**src/rtl/tlb_lookup_arbiter.sv**
```systemverilog
// Arbitrates the single TLB search port among inst fetch, data access and TLBP probe,
// and holds off lookups for the cycle of a TLB write and the cycle after it.
module tlb_lookup_arbiter #(
  parameter int TLB_ENTRIES = 16,
  parameter int IDX_W       = 4
) (
  input  logic             clk,
  input  logic             rst,
  input  logic [7:0]       cp0_asid_i,
  input  logic             inst_req_i,
  input  logic             data_req_i,
  input  logic             tlbp_req_i,
  input  logic [18:0]      inst_vpn2_i,
  input  logic [18:0]      data_vpn2_i,
  input  logic [18:0]      tlbp_vpn2_i,
  input  logic             inst_oddPage_i,
  input  logic             data_oddPage_i,
  input  logic             inst_flush_i,
  input  logic             tlbw_req_i,
  output logic             inst_gnt_o,
  output logic             data_gnt_o,
  output logic             tlbp_gnt_o,
  output logic [18:0]      srch_vpn2_o,
  output logic             srch_oddPage_o,
  output logic [7:0]       srch_asid_o,
  input  logic             srch_hit_i,
  input  logic [IDX_W-1:0] srch_index_i,
  input  logic [19:0]      srch_pfn_i,
  input  logic [2:0]       srch_c_i,
  input  logic             srch_d_i,
  input  logic             srch_v_i,
  output logic             inst_rvalid_o,
  output logic             inst_hit_o,
  output logic [IDX_W-1:0] inst_index_o,
  output logic [19:0]      inst_pfn_o,
  output logic [2:0]       inst_c_o,
  output logic             inst_d_o,
  output logic             inst_v_o,
  output logic             data_rvalid_o,
  output logic             data_hit_o,
  output logic [IDX_W-1:0] data_index_o,
  output logic [19:0]      data_pfn_o,
  output logic [2:0]       data_c_o,
  output logic             data_d_o,
  output logic             data_v_o,
  output logic             tlbp_rvalid_o,
  output logic             tlbp_hit_o,
  output logic [IDX_W-1:0] tlbp_index_o,
  output logic [19:0]      tlbp_pfn_o,
  output logic [2:0]       tlbp_c_o,
  output logic             tlbp_d_o,
  output logic             tlbp_v_o
);

  localparam int RES_W = IDX_W + 26;

  if ($clog2(TLB_ENTRIES) != IDX_W) begin : g_idx_w_check
    $error("IDX_W must equal log2(TLB_ENTRIES)");
  end

  typedef enum logic {RUN, WBLOCK} state_t;

  state_t           state_q, state_d;
  logic             rr_last_q, rr_last_d;   // 1: data won last, 0: inst won last
  logic [2:0]       rvalid_q, rvalid_d;     // {tlbp, data, inst}
  logic [RES_W-1:0] res_q [3];
  logic [RES_W-1:0] res_d [3];
  logic             gnt_inst, gnt_data, gnt_tlbp;
  logic [RES_W-1:0] srch_res;

  assign srch_res = {srch_hit_i, srch_index_i, srch_pfn_i, srch_c_i, srch_d_i, srch_v_i};

  always_comb begin
    state_d   = state_q;
    rr_last_d = rr_last_q;
    gnt_inst  = 1'b0;
    gnt_data  = 1'b0;
    gnt_tlbp  = 1'b0;
    case (state_q)
      RUN:     if (tlbw_req_i) state_d = WBLOCK;
      WBLOCK:  if (!tlbw_req_i) state_d = RUN;
      default: state_d = RUN;
    endcase
    // A write strobe blocks grants regardless of state, so a probe never races the write.
    if (rst && state_q == RUN && !tlbw_req_i) begin
      if (tlbp_req_i) begin
        gnt_tlbp = 1'b1;
      end else if (inst_req_i && data_req_i) begin
        gnt_inst = rr_last_q;
        gnt_data = !rr_last_q;
      end else begin
        gnt_inst = inst_req_i;
        gnt_data = data_req_i;
      end
    end
    if (gnt_inst) rr_last_d = 1'b0;
    if (gnt_data) rr_last_d = 1'b1;
  end

  always_comb begin
    srch_vpn2_o    = inst_vpn2_i;
    srch_oddPage_o = inst_oddPage_i;
    srch_asid_o    = cp0_asid_i;
    if (gnt_data) begin
      srch_vpn2_o    = data_vpn2_i;
      srch_oddPage_o = data_oddPage_i;
    end else if (gnt_tlbp) begin
      srch_vpn2_o    = tlbp_vpn2_i;
      srch_oddPage_o = 1'b0;
    end
  end

  always_comb begin
    rvalid_d = {gnt_tlbp, gnt_data, gnt_inst & ~inst_flush_i};
    for (int i = 0; i < 3; i++) res_d[i] = res_q[i];
    if (gnt_inst) res_d[0] = srch_res;
    if (gnt_data) res_d[1] = srch_res;
    if (gnt_tlbp) res_d[2] = srch_res;
  end

  always_ff @(posedge clk) begin
    if (!rst) begin
      state_q   <= RUN;
      rr_last_q <= 1'b1;
      rvalid_q  <= '0;
      for (int i = 0; i < 3; i++) res_q[i] <= '0;
    end else begin
      state_q   <= state_d;
      rr_last_q <= rr_last_d;
      rvalid_q  <= rvalid_d;
      for (int i = 0; i < 3; i++) res_q[i] <= res_d[i];
    end
  end

  assign inst_gnt_o    = gnt_inst;
  assign data_gnt_o    = gnt_data;
  assign tlbp_gnt_o    = gnt_tlbp;
  assign inst_rvalid_o = rvalid_q[0];
  assign data_rvalid_o = rvalid_q[1];
  assign tlbp_rvalid_o = rvalid_q[2];
  assign {inst_hit_o, inst_index_o, inst_pfn_o, inst_c_o, inst_d_o, inst_v_o} = res_q[0];
  assign {data_hit_o, data_index_o, data_pfn_o, data_c_o, data_d_o, data_v_o} = res_q[1];
  assign {tlbp_hit_o, tlbp_index_o, tlbp_pfn_o, tlbp_c_o, tlbp_d_o, tlbp_v_o} = res_q[2];

endmodule

```
**config.mk**
```make
export PLATFORM = asap7
export DESIGN_NAME = tlb_lookup_arbiter
export DESIGN_NICKNAME = d
export VERILOG_FILES = /design/src/rtl/tlb_lookup_arbiter.sv
export SDC_FILE = /design/constraint.sdc
export NUM_CORES = 1
export LEC_CHECK = 0
export BUFFER_PORTS_ARGS = -buffer_cell BUFx2_ASAP7_75t_R
export CORE_UTILIZATION = 25
export CORNER = BC
export CTS_BUF_LIST = BUFx4_ASAP7_75t_R BUFx8_ASAP7_75t_R
export CTS_CLUSTER_DIAMETER = 25
export CTS_CLUSTER_SIZE = 40
export DETAILED_ROUTE_END_ITERATION = 8
export PLACE_DENSITY = 0.61
export REMOVE_ABC_BUFFERS = 1
export SLEW_MARGIN = 20
export SYNTH_ARGS = -nofsm -noshare
export SYNTH_HDL_FRONTEND = slang
export SYNTH_SLANG_ARGS = --single-unit
export TNS_END_PERCENT = 30
```
**constraint.sdc**
```tcl
# times in ps, capacitances in fF
create_clock -name clk -period 360 [get_ports clk]
set_input_delay 54 -clock clk [delete_from_list [all_inputs] [get_ports clk]]
set_output_delay 54 -clock clk [all_outputs]
set_load 1 [all_outputs]
```
* Word-level counts from Yosys, hierarchy flattened
Memories as Yosys holds them, arrays and structs flattened.
Cells that the tools add are included.
** Storage, ports and cells
- Bits in registers :: 5
- RAM bits :: 90
- Output and inout bits :: 124
- Word-level logic and storage cells :: 38
- Memories :: 1
** Cells by class
- Muxes and demuxes :: 21
- Bitwise logic cells :: 7
- Reduce and logical (&&, ||, !) cells :: 6
** Memories
- res_q :: words 3, bits a word 30, rd ports 3, clocked after Yosys merged registers in 0, wr ports 3, line 66 : logic [RES_W-1:0] res_q [3];
** Operators with widths (count)
- two-way mux 30 bit :: 6
- two-way mux 19 bit :: 2
- two-way mux 1 bit :: 13
- logical AND 1 bit :: 3
- inverter 1 bit :: 3
- OR 1 bit :: 3
- zero test 1 bit :: 2
- OR reduction 2 bit :: 1
- AND 1 bit :: 1

* Longest topological paths before layout
Gate-level depths: netlist of the first run.
- Depth in word-level cells :: 6
- Mapped depth :: 6

* Least setup slack after synthesis of the first run
Ideal clock, no wire load.
- Kind :: input -> output
- Start :: in tlbw_req_i
- End :: out srch_vpn2_o[10]
- Arrival :: 156.7 ps
- Setup slack :: 149.3 ps
- Cell stages on the path :: 5
- Path buffers :: 1
- Path through :: INVx1 -> AND5x2 -> NAND2x1 -> BUFx2 -> AO21x1
** On the way
- Longest elaborated chain between the ends :: 5
** RTL lines
- start: declaration :: line 19 : input logic tlbw_req_i,
- zero test 1 bit * :: line 85 : if (rst && state_q == RUN && !tlbw_req_i) begin
- logical AND 1 bit * :: line 85
- two-way mux 1 bit :: line 85
- two-way mux 19 bit :: line 107 : end else if (gnt_tlbp) begin
- two-way mux 19 bit * :: line 104 : if (gnt_data) begin
- end: declaration :: line 23 : output logic [18:0] srch_vpn2_o,
Mark *: on every way between the ends. The rest lies on a longest branch, timed or not.

* Worst setup path in the final report of the first run
- Start :: reg state_q
- End :: out srch_vpn2_o[4]
** On the way
- Longest elaborated chain between the ends :: 6
** RTL lines
- start: declaration :: line 63 : state_t state_q, state_d;
- start signal: assignment :: line 128 : state_q <= state_d;
- inverter 1 bit *
- logical AND 1 bit * (2 in a row) :: line 85
- two-way mux 1 bit :: line 85
- two-way mux 19 bit :: line 107
- two-way mux 19 bit * :: line 104
Marked as above.

==> impl_results.md, run 1 <==
* Layout Nets at 836
* Max stage delay on crit path at approximately 81 ps
* Sequential area share after synthesis at a little over two fifths
* GRT overflow at 0
* CP Max Fanout at 23
* Via density per instance at about 6.5
* N_diodes at 0
* Pins Over Slew Limit at 0
* Layout area overhead at 26.68%
* Register Area at between 20 and 30 um^2
* Worst Hold Class: in -> reg
* Worst-skew pair later-pin latency at 48 ps
* Clock net sink count at 95
* Status: complete, no violations
* Hold Crit Endpoint: rvalid_q[0]$_SDFF_PN0_
* Routed WL at approximately 1800 um
* WL/cell at around 2.1 um
* Fin crit share at roughly 96%
* Post_cts resized at 0
* Clock Tree Buf Depth at 2
* Post-synthesis cell area at 64.09 um^2
* Ys flop type: DFFHQNx1
* CTS root buf: BUFx4
* Hold Startpoint: inst_flush_i
* Critical Path AT at approximately 290 ps
* Worst vdd ir at around 0.0028 V
* Dpl hpwl at 1273 um
* Vias in the first global route at 5072
* Fill count at between 1k and 1.5k
* Vias post-DR at ~5.5k
* Post-layout util at between 30% and 40%
* Die Y at approximately 18 um
* Ys Warns at 2
* Multi-input gate area at between 20 and 30 um^2
* Largest cells by area after synthesis: DFFHQNx1 43%, AND3x1 15%, AO21x1 15%, INVx1 6.9%, BUFx2 5.6%
* RSZ-0062 raised after global routing: no
* Largest area contributor in the netlist: DFFHQNx1
* Die X at ~18 um
* Ratio of cells with drive above 1 in the final layout at 40.16%
* H-tree depth at 3
* Post-route cell area at between 80 and 90 um^2
* Cell Chain, Critical Path: AND5x2, NAND2x1, AO21x1, BUFx2
* WHS Path Cells at 2
* M3 WL at roughly 730 um
* GPL Wtd Cong at about 0.6
* Dpl cell area at 79.52 um^2
* Slew headroom at between 30% and 40%
* Top cell type's share of synthesized area at around 43%
* Final ANT Viol Nets at 0
* Die area at between 300 and 400 um^2
* DRT iter0 DRCs at about 130
* Worst path buffer plus inverter count at 1
* Fin. Hold Viols at 0
* Design Power at just under 0.8 mW
* Worst Path Required at 306 ps
* Total GRT Usage at around 6.5%
* DRC at 0
* Number of buffers created by CTS at 9
* Initial cell density of the core at between 20% and 30%
* WHS at 10.05 ps
* IO buf count at 211
* Critical path class: reg -> out
* Crit. End Element: output port
* Pin count of the biggest net entering global routing at around 110
* Least-Margin Pin Slew at between 150 and 200 ps
* Startpoint types: register
* # hold bufs at CTS at 0
* Reg-to-reg critical path endpoint: res_q[0][34]$_SDFFE_PN0P_
* Setup Fix Bufs, Post-CTS at 0
* Core Area at 254.6 um^2
* Max cap viols at 0
* FP Rows at 59
* Commonest cells in the netlist: 110 x AND3x1, 110 x AO21x1, 101 x INVx1, 95 x DFFHQNx1, 49 x BUFx2
* Delay-heaviest family, CP: simple AND/OR/NAND/NOR gates
* Flops & latches, synth at 95
* Syn Area/Cell at about 0.12 um^2
* Post-synthesis async set-or-reset flop share at 0%
* Worst r2r src: state_q$_SDFF_PN0_
* Reg-to-reg slack, setup at ~94 ps
* Lkg Pwr at 53.18 nW
* Tmin final at ~340 ps
* Clock transition at path regs at 21 ps
* Fmax at 2904 MHz
* Post-synthesis cell type count at 18
* M4 wire length at between 200 and 300 um
* Setup TNS at 0 ps
* CTS tree: done
* Syn Inst Count at 555
* R2R depth at 4
* M2 wire length at 735 um
* CP max-delay cell: DFFHQNx1
* Global-route wire length before repair at around 2700 um
* Pwr per Cell Area at between 9000 and 10000 nW/um^2
* Final setup fails at 0
* Skew final at 3.128 ps
* Io pins at roughly 230
* TritonRoute pass-1 iters at 3
-- routing by layer --
metal | vias up | part of all wire (%) | track usage [%]
M1 | 2169 | - | -
M2 | 2868 | 41 | 14.72
M3 | 389 | 40 | 11.06
M4 | 98 | 14 | 4.412
M5 | 8 | 4.1 | 1.888
M6 | 0 | 0.17 | 0.1925
M7 | - | 0 | 0
-- final cells by class --
type	count	share of cell area (%)
inverters	103	5.584
clock inverters	3	0.2514
well taps	118	4.238
flip-flops and latches	95	34.12
multi-input cells	301	33.79
repair buffers	222	20.20
clock buffers	13	1.814
-- stage by stage --
step	instances	setup WS [ps]
4_1_cts	855	14.67
2_1_floorplan	499	0.08041
5_1_grt	855	2.682
3_3_place_gp	839	57.91
3_5_place_dp	839	54.43
6_report	855	15.64
-- cells by family (layout without fill, tap and decap cells) --
kind of cell | after synthesis | in the layout | share of synthesized area, %
AO/OA/AOI/OAI | 130 | 130 | 18.20
buffers and inverters | 159 | 341 | 13.97
flip-flops | 95 | 95 | 43.22
AND/OR/NAND/NOR | 171 | 171 | 24.61
-- sequential cells by signal (all words and copies together) (netlist names) --
register   count
state_q        1
res_q         90
rr_last_q      1
rvalid_q       3
-- how the worst max path moves through the flow --
stage,startpoint,end,slack [ps],cells past startpoint
after floorplan,tlbw_req_i,srch_oddPage_o,0.08,4
after global placement,tlbp_req_i,srch_vpn2_o[9],58,6
after detailed placement,tlbp_req_i,srch_vpn2_o[9],54,6
after CTS,state_q$_SDFF_PN0_,srch_vpn2_o[11],15,4
after global routing,state_q$_SDFF_PN0_,srch_vpn2_o[4],3,4
final,state_q$_SDFF_PN0_,srch_vpn2_o[4],16,4
-- placed cells by master, fill, tap and decap left out --
cell type / count
NOR2x1: 1
BUFx6f: 1
OR5x2: 1
DFFHQNx1: 95
OR2x2: 1
AND5x1: 19
INVx2: 3
AO21x1: 110
NAND2x1: 3
AO21x2: 20
AND2x2: 33
AND3x1: 110
BUFx8: 2
BUFx4: 11
AND5x2: 1
OR4x1: 1
BUFx2: 211
OR3x1: 1
INVx1: 101
INVx3: 2
BUFx3: 10
-- power breakdown --
| group | switching [mW] | leakage (nW) | internal [mW] |
|---|---|---|---|
| combinational | 0.0612 | 36.4 | 0.0640 |
| sequential | 0.00482 | 15.6 | 0.414 |
| clock | 0.134 | 1.27 | 0.102 |
Note: power is estimated with default switching activity, not from simulation.
==> run 2, diff against run 1 <==
--- a/config.mk
+++ b/config.mk
@@ -5,6 +5,7 @@
 export SDC_FILE = /design/constraint.sdc
 export NUM_CORES = 1
 export LEC_CHECK = 0
+export ABC_AREA = 1
 export BUFFER_PORTS_ARGS = -buffer_cell BUFx2_ASAP7_75t_R
 export CORE_UTILIZATION = 25
 export CORNER = BC
@@ -12,9 +13,8 @@
 export CTS_CLUSTER_DIAMETER = 25
 export CTS_CLUSTER_SIZE = 40
 export DETAILED_ROUTE_END_ITERATION = 8
-export PLACE_DENSITY = 0.61
+export PLACE_DENSITY = 0.59
 export REMOVE_ABC_BUFFERS = 1
-export SLEW_MARGIN = 20
 export SYNTH_ARGS = -nofsm -noshare
 export SYNTH_HDL_FRONTEND = slang
 export SYNTH_SLANG_ARGS = --single-unit
==> constraint.sdc (replaced) <==
# times in ps, capacitances in fF
create_clock -name clk -period 360 [get_ports clk]
set_input_delay 72 -clock clk [delete_from_list [all_inputs] [get_ports clk]]
set_output_delay 72 -clock clk [all_outputs]
set_load 1 [all_outputs]
==> impl_results.md, run 2 <==
* Status: complete, no violations
* Startpoint types: register
* Skew final at 3.718 ps (+0.5902 ps)
* Total GRT Usage at 5.638% (-0.85 points)
* Largest cells by area after synthesis: DFFHQNx1 35%, OAI21x1 15%, NOR2x1 10%, NAND2x2 9.7%, INVx1 9.4%
* Pin count of the biggest net entering global routing at 62 (-44%)
* Post-synthesis cell area at 78.53 um^2 (+23%)
* Worst setup margin at 45.04 ps (+29.40 ps)
* Worst Hold Class: in -> reg
* Post_cts resized at 0 (unchanged)
* WHS at 26.39 ps (+16.34 ps)
* Layout area overhead at 23.60%
* WL/cell at 1.785 um (-15%)
* Critical path class: reg -> out
* Clock Tree Buf Depth at 2 (unchanged)
* DRC at 0 (unchanged)
* Die Y at 19.72 um (+9.5%)
* # hold bufs at CTS at 0 (unchanged)
* CTS root buf: BUFx4
* Die X at 19.72 um (+9.5%)
* Max cap viols at 0 (unchanged)
* CP Max Fanout at 14 (-39%)
* Worst Path Required at 288 ps (-18 ps)
* Post-synthesis async set-or-reset flop share at 0% (unchanged)
* H-tree depth at 3 (unchanged)
* Syn Area/Cell at 0.1186 um^2 (+2.7%)
* IO buf count at 211 (unchanged)
* Pwr per Cell Area at 8486 nW/um^2 (-12%)
* Most frequent cells in the layout: 211 x BUFx2, 168 x INVx1, 102 x OAI21x1, 95 x DFFHQNx1, 93 x NOR2x1
* Die area at 389.0 um^2 (+20%)
* Cell with the most instances after synthesis: INVx1
* Design Power at 0.8237 mW (+5.6%)
* Largest registers: res_q (90), rvalid_q (3)
* Final ANT Viol Nets at 0 (unchanged)
* Flops & latches, synth at 95 (unchanged)
* Fin crit share at 87.49% (-8.2 points)
* Io pins at 228 (unchanged)
* Final setup fails at 0 (unchanged)
* FP Rows at 65 (+10%)
* Post-synthesis cell type count at 18 (unchanged)
* GR Layer Usage M3 at 9.856% (-1.2 points)
* Fin. Hold Viols at 0 (unchanged)
* Vias post-DR at 5462 (-1.3%)
* Grt M2 use at 11.88% (-2.8 points)
* GR peak layer: M2
* Initial cell density of the core at 25.34% (+0.17 points)
* Number of buffers created by CTS at 9 (unchanged)
* Fmax at 3175 MHz (+9.3%)
* GRT overflow at 0 (unchanged)
* Syn Inst Count at 662 (+19%)
* Commonest non-fill, non-tap cell in the layout: BUFx2
* Vias in the first global route at 5483 (+8.1%)
* CTS tree: done
* Dpl hpwl at 1393 um (+9.4%)
* Tmin final at 315.0 ps (-29.40 ps)
* Top cell type's share of synthesized area at 35.28% (-7.9 points)
* Routed WL at 1771 um (-1.2%)
* Clock transition at path regs at 23 ps (+3 ps)
* Crit. End Element: output port
* DRT iter0 DRCs at 59 (-54%)
* Lkg Pwr at 59.48 nW (+12%)
* Least-Margin Pin Slew at 113.2 ps (-82.75 ps)
* Clock net sink count at 95 (unchanged)
* Worst vdd ir at 0.002539 V (-9.4%)
* RSZ-0062 raised after global routing: no
* TritonRoute pass-1 iters at 2 (-1)
* Critical Path AT at 243 ps (-47 ps)
* Largest area contributor in the netlist: DFFHQNx1
* Ratio of cells with drive above 1 in the final layout at 35.15% (-5.0 points)
* Pins Over Slew Limit at 0 (unchanged)
* Slew headroom at 64.62% (+26 points)
* Ys Warns at 2 (unchanged)
* Layout Nets at 961 (+15%)
* Commonest cells in the netlist: 169 x INVx1, 102 x OAI21x1, 95 x DFFHQNx1, 93 x NOR2x1, 52 x NAND2x2
* M4 global-route usage at 4.464% (+0.052 points)
* Sequential area share after synthesis at 35.28% (-7.9 points)
* Place WS at 60.69 ps (+6.263 ps)
* Largest Register: res_q
* GPL Wtd Cong at 0.5555 (-5.3%)
* Worst-skew pair later-pin latency at 50 ps (+2 ps)
* Setup Fix Bufs, Post-CTS at 0 (unchanged)
* Max FFs per register at 90 (unchanged)
* Global-route wire length before repair at 2760 um (+2.9%)
* Via density per instance at 5.506 (-15%)
* N_diodes at 0 (unchanged)
* Core Area at 309.9 um^2 (+22%)
* Ys flop type: DFFHQNx1
-- run 2: cell types whose count changed in the layout (fill, tap and decap cells not counted), sizes merged, moves of 32 or more --
cell	delta
NOR2	+94
INV	+68
AND3	-110
NAND2	+100
OAI21	+102
AND2	-32
AO21	-100
-- run 2: worst paths after layout --
check	start	end	slack (ps)	depth (start not counted)
worst min-delay path	inst_flush_i	rvalid_q[0]$_SDFF_PN0_	26	2
worst max-delay path	state_q$_SDFF_PN0_	srch_vpn2_o[4]	45	7
worst max register to register	state_q$_SDFF_PN0_	res_q[0][82]$_SDFFE_PN0P_	128	6
worst min register to register	res_q[0][34]$_SDFFE_PN0P_	res_q[0][34]$_SDFFE_PN0P_	35	1
-- run 2: through the flow --
step	utilization (%)	TNS (ps)	instance area, um^2	std cells
after floorplan	-	-2099	73.75	617
after global routing	31.32	0	97.06	992
after detailed placement	30.63	0	94.92	976
after global placement	30.63	0	94.92	976
final	31.32	0	97.06	992
after CTS	31.32	0	97.06	992
-- run 2: kinds of logic after synthesis --
| logic type | Yosys count | synth area share (%) |
|---|---|---|
| and+or+nand+nor | 219 | 30.43 |
| buffers and inverters | 215 | 15.58 |
| DFF | 95 | 35.28 |
| AOI/OAI and AO/OA | 133 | 18.72 |
-- run 2: area by class of cell --
cell class	instances	area, um^2
Fill cell	1519	212.8
Clock inverter	6	1.050
Inverter	170	7.465
Clock buffer	10	1.094
Tap cell	130	3.791
Multi-Input combinational cell	352	38.59
Sequential cell	95	27.70
Timing Repair Buffer	229	17.36
-- run 2: report_power, final --
part | total [mW] | switching [mW] | internal (mW)
Sequential | 0.424 | 0.00994 | 0.414
Combinational | 0.155 | 0.0888 | 0.0662
Clock | 0.245 | 0.158 | 0.0873
Total | 0.824 | 0.256 | 0.567
-- run 2: critical path: stages, from the launching register on --
cell and delay, ps:
DFFHQNx1 53, NAND2x2 17, NOR2x2 33, BUFx3 35, NAND3x1 15, NAND2x1 9, OAI21x1 9, BUFx2 16
-- run 2: per-layer routing --
metal | wire length, um | vias up
M1 | - | 2317
M2 | 699 | 2730
M7 | 0 | -
M6 | 3 | 0
M4 | 286 | 84
M3 | 714 | 323
M5 | 67 | 8
==> run 3, diff against run 2 <==
--- a/config.mk
+++ b/config.mk
@@ -7,13 +7,13 @@
 export LEC_CHECK = 0
 export ABC_AREA = 1
 export BUFFER_PORTS_ARGS = -buffer_cell BUFx2_ASAP7_75t_R
-export CORE_UTILIZATION = 25
+export CORE_UTILIZATION = 40
 export CORNER = BC
 export CTS_BUF_LIST = BUFx4_ASAP7_75t_R BUFx8_ASAP7_75t_R
 export CTS_CLUSTER_DIAMETER = 25
 export CTS_CLUSTER_SIZE = 40
 export DETAILED_ROUTE_END_ITERATION = 8
-export PLACE_DENSITY = 0.59
+export PLACE_DENSITY = 0.79
 export REMOVE_ABC_BUFFERS = 1
 export SYNTH_ARGS = -nofsm -noshare
 export SYNTH_HDL_FRONTEND = slang
==> impl_results.md, run 3 (same netlist as run 2, synthesis figures left out) <==
* Status: complete, no violations
* Placed Cells at 947 (-3.0%)
* Tmin final at 307.6 ps (-7.309 ps)
* Core Area at 191.8 um^2 (-38%)
* Cell mode on critical path: NAND2x2
* Max cap viols at 0 (unchanged)
* CP Max Fanout at 21 (+7)
* Dpl hpwl at 1326 um (-4.8%)
* Final setup fails at 0 (unchanged)
* Skew final at 2.546 ps (-1.172 ps)
* Layout area overhead at 21.87%
* Crit path from: state_q$_SDFF_PN0_
* Commonest non-fill, non-tap cell in the layout: BUFx2
* Fin. Hold Viols at 0 (unchanged)
* Reg-to-reg slack, setup at 83 ps (-45 ps)
* Post_cts resized at 0 (unchanged)
* Slew headroom at 31.79% (-33 points)
* TritonRoute pass-1 iters at 3 (+1)
* Pwr per Cell Area at 8577 nW/um^2 (+1.1%)
* Max FFs per register at 90 (unchanged)
* N_diodes at 0 (unchanged)
* Die area at 256.4 um^2 (-34%)
* Pin count of the biggest net entering global routing at 62 (unchanged)
* DRT iter0 DRCs at 71 (+20%)
* Max stage delay on crit path at 52 ps (about the same)
* Routed WL at 1629 um (-8.0%)
* Most frequent cells in the layout: 211 x BUFx2, 168 x INVx1, 102 x OAI21x1, 95 x DFFHQNx1, 93 x NOR2x1
* Critical Path AT at 236 ps (-7 ps)
* Layout Cells excl Fill at 963 (-2.9%)
* Clock net sink count at 95 (unchanged)
* Fmax at 3250 MHz (+2.4%)
* Worst path buffer plus inverter count at 1 (-1)
* GPL Wtd Cong at 0.5853 (+5.4%)
* Register Area at 27.70 um^2 (unchanged)
* Io pins at 228 (unchanged)
* Clock Tree Buf Depth at 2 (unchanged)
* Initial cell density of the core at 40.93% (+16 points)
* Largest registers: res_q (90), rvalid_q (3)
* Final ANT Viol Nets at 0 (unchanged)
* Vias in the first global route at 5377 (-1.9%)
* Largest Register: res_q
* R2R depth at 6 (unchanged)
* CTS tree: done
* Setup Fix Bufs, Post-CTS at 0 (unchanged)
* # hold bufs at CTS at 0 (unchanged)
* Via density per instance at 5.680 (+3.2%)
* FP Rows at 51 (-22%)
* IO buf count at 211 (unchanged)
* Fill count at 1027 (-32%)
* CTS root buf: BUFx4
* GRT overflow at 0 (unchanged)
* WHS Path Cells at 2 (unchanged)
* Cell Chain, Critical Path: NAND2x2, NOR2x2, NAND2x2, NAND2x1, OAI21x1, BUFx2
* Delay-heaviest family, CP: simple AND/OR/NAND/NOR gates
* Least-Margin Pin Slew at 218.3 ps (+105.1 ps)
* Worst vdd ir at 0.002196 V (-13%)
* Worst-skew pair later-pin latency at 48 ps (-2 ps)
* Post-layout util at 49.89% (+19 points)
* Die X at 16.01 um (-19%)
* DRC at 0 (unchanged)
* H-tree depth at 3 (unchanged)
* Worst r2r src: state_q$_SDFF_PN0_
* Hold Crit Endpoint: rvalid_q[0]$_SDFF_PN0_
* Total GRT Usage at 7.888% (+2.3 points)
* Critical path class: reg -> out
* Startpoint types: register
* Lkg Pwr at 59.31 nW (-0.28%)
* Clock transition at path regs at 20 ps (-3 ps)
* Ratio of cells with drive above 1 in the final layout at 35.08% (-0.075 points)
* WL/cell at 1.692 um (-5.2%)
* Multi-input gate area at 38.59 um^2 (unchanged)
* RSZ-0062 raised after global routing: no
* Crit. End Element: output port
* Number of buffers created by CTS at 9 (unchanged)
* CP max-delay cell: DFFHQNx1
* Die Y at 16.01 um (-19%)
* Hold Startpoint: inst_flush_i
* Fin crit share at 85.46% (-2.0 points)
* Reg-to-reg critical path endpoint: res_q[0][22]$_SDFFE_PN0P_
* Worst Hold Class: in -> reg
* Worst Path Required at 288 ps (about the same)
* Global-route wire length before repair at 2631 um (-4.7%)
* Pins Over Slew Limit at 0 (unchanged)
* Layout Nets at 960 (-0.10%)
* Vias post-DR at 5470 (+0.15%)
[run 3: cell types whose count changed in the layout (fill, tap and decap cells not counted)]
cell,delta
BUFx4,+3
BUFx6f,-1
BUFx8,+1
CKINVDCx5p33,-1
CKINVDCx6p67,-1
INVx3,-1
INVx4,+1
INVx5,-1
INVx6,-1
[run 3: layout make-up]
cell class | count | share of cell area (%)
clock buffer | 14 | 1.645
clock inverter | 2 | 0.1828
inverter | 170 | 7.800
multi-input combinational | 352 | 40.33
sequential | 95 | 28.95
tap | 102 | 3.108
timing repair buffer | 228 | 17.99
[run 3: per-layer routing]
metal  up-vias  wire (um)  share of wire (%)  global-route usage [%]
M1        2315          -                  -                       -
M2        2714        611                 38                   16.76
M3         335        676                 41                   13.62
M4          96        266                 16                   5.882
M5          10         71                4.4                   2.668
M6           0          3               0.18                  0.2447
M7           -          0                  0                       0
[run 3: how the worst max path moves through the flow]
stage,endpoint,slack [ps],cells past startpoint
detailed placement,srch_oddPage_o,63,9
CTS,srch_oddPage_o,49,6
global route,srch_oddPage_o,41,6
finish,srch_oddPage_o,52,6
floorplan,srch_oddPage_o,-78,5
global placement,srch_oddPage_o,64,9
[run 3: stage by stage]
| stage | power (mW) | setup WS (ps) | TNS, ps | area, um^2 | hold slack (ps) |
|---|---|---|---|---|---|
| floorplan | 0.5277 | -78.02 | -2099 | 73.75 | 33.99 |
| global route | 0.8450 | 40.88 | 0 | 95.70 | 25.01 |
| finish | 0.8209 | 52.35 | 0 | 95.70 | 28.20 |
| detailed placement | 0.5954 | 62.95 | 0 | 93.95 | 34.91 |
| global placement | 0.5942 | 63.87 | 0 | 93.95 | 34.70 |
| CTS | 0.8280 | 49.43 | 0 | 95.70 | 26.19 |
[run 3: where the power goes]
part	switching, mW	total (mW)	internal (mW)	leakage (nW)
logic	0.0884	0.155	0.0661	42.4
clock network	0.134	0.242	0.108	1.35
registers	0.0101	0.424	0.414	15.6
total	0.233	0.821	0.588	59.3
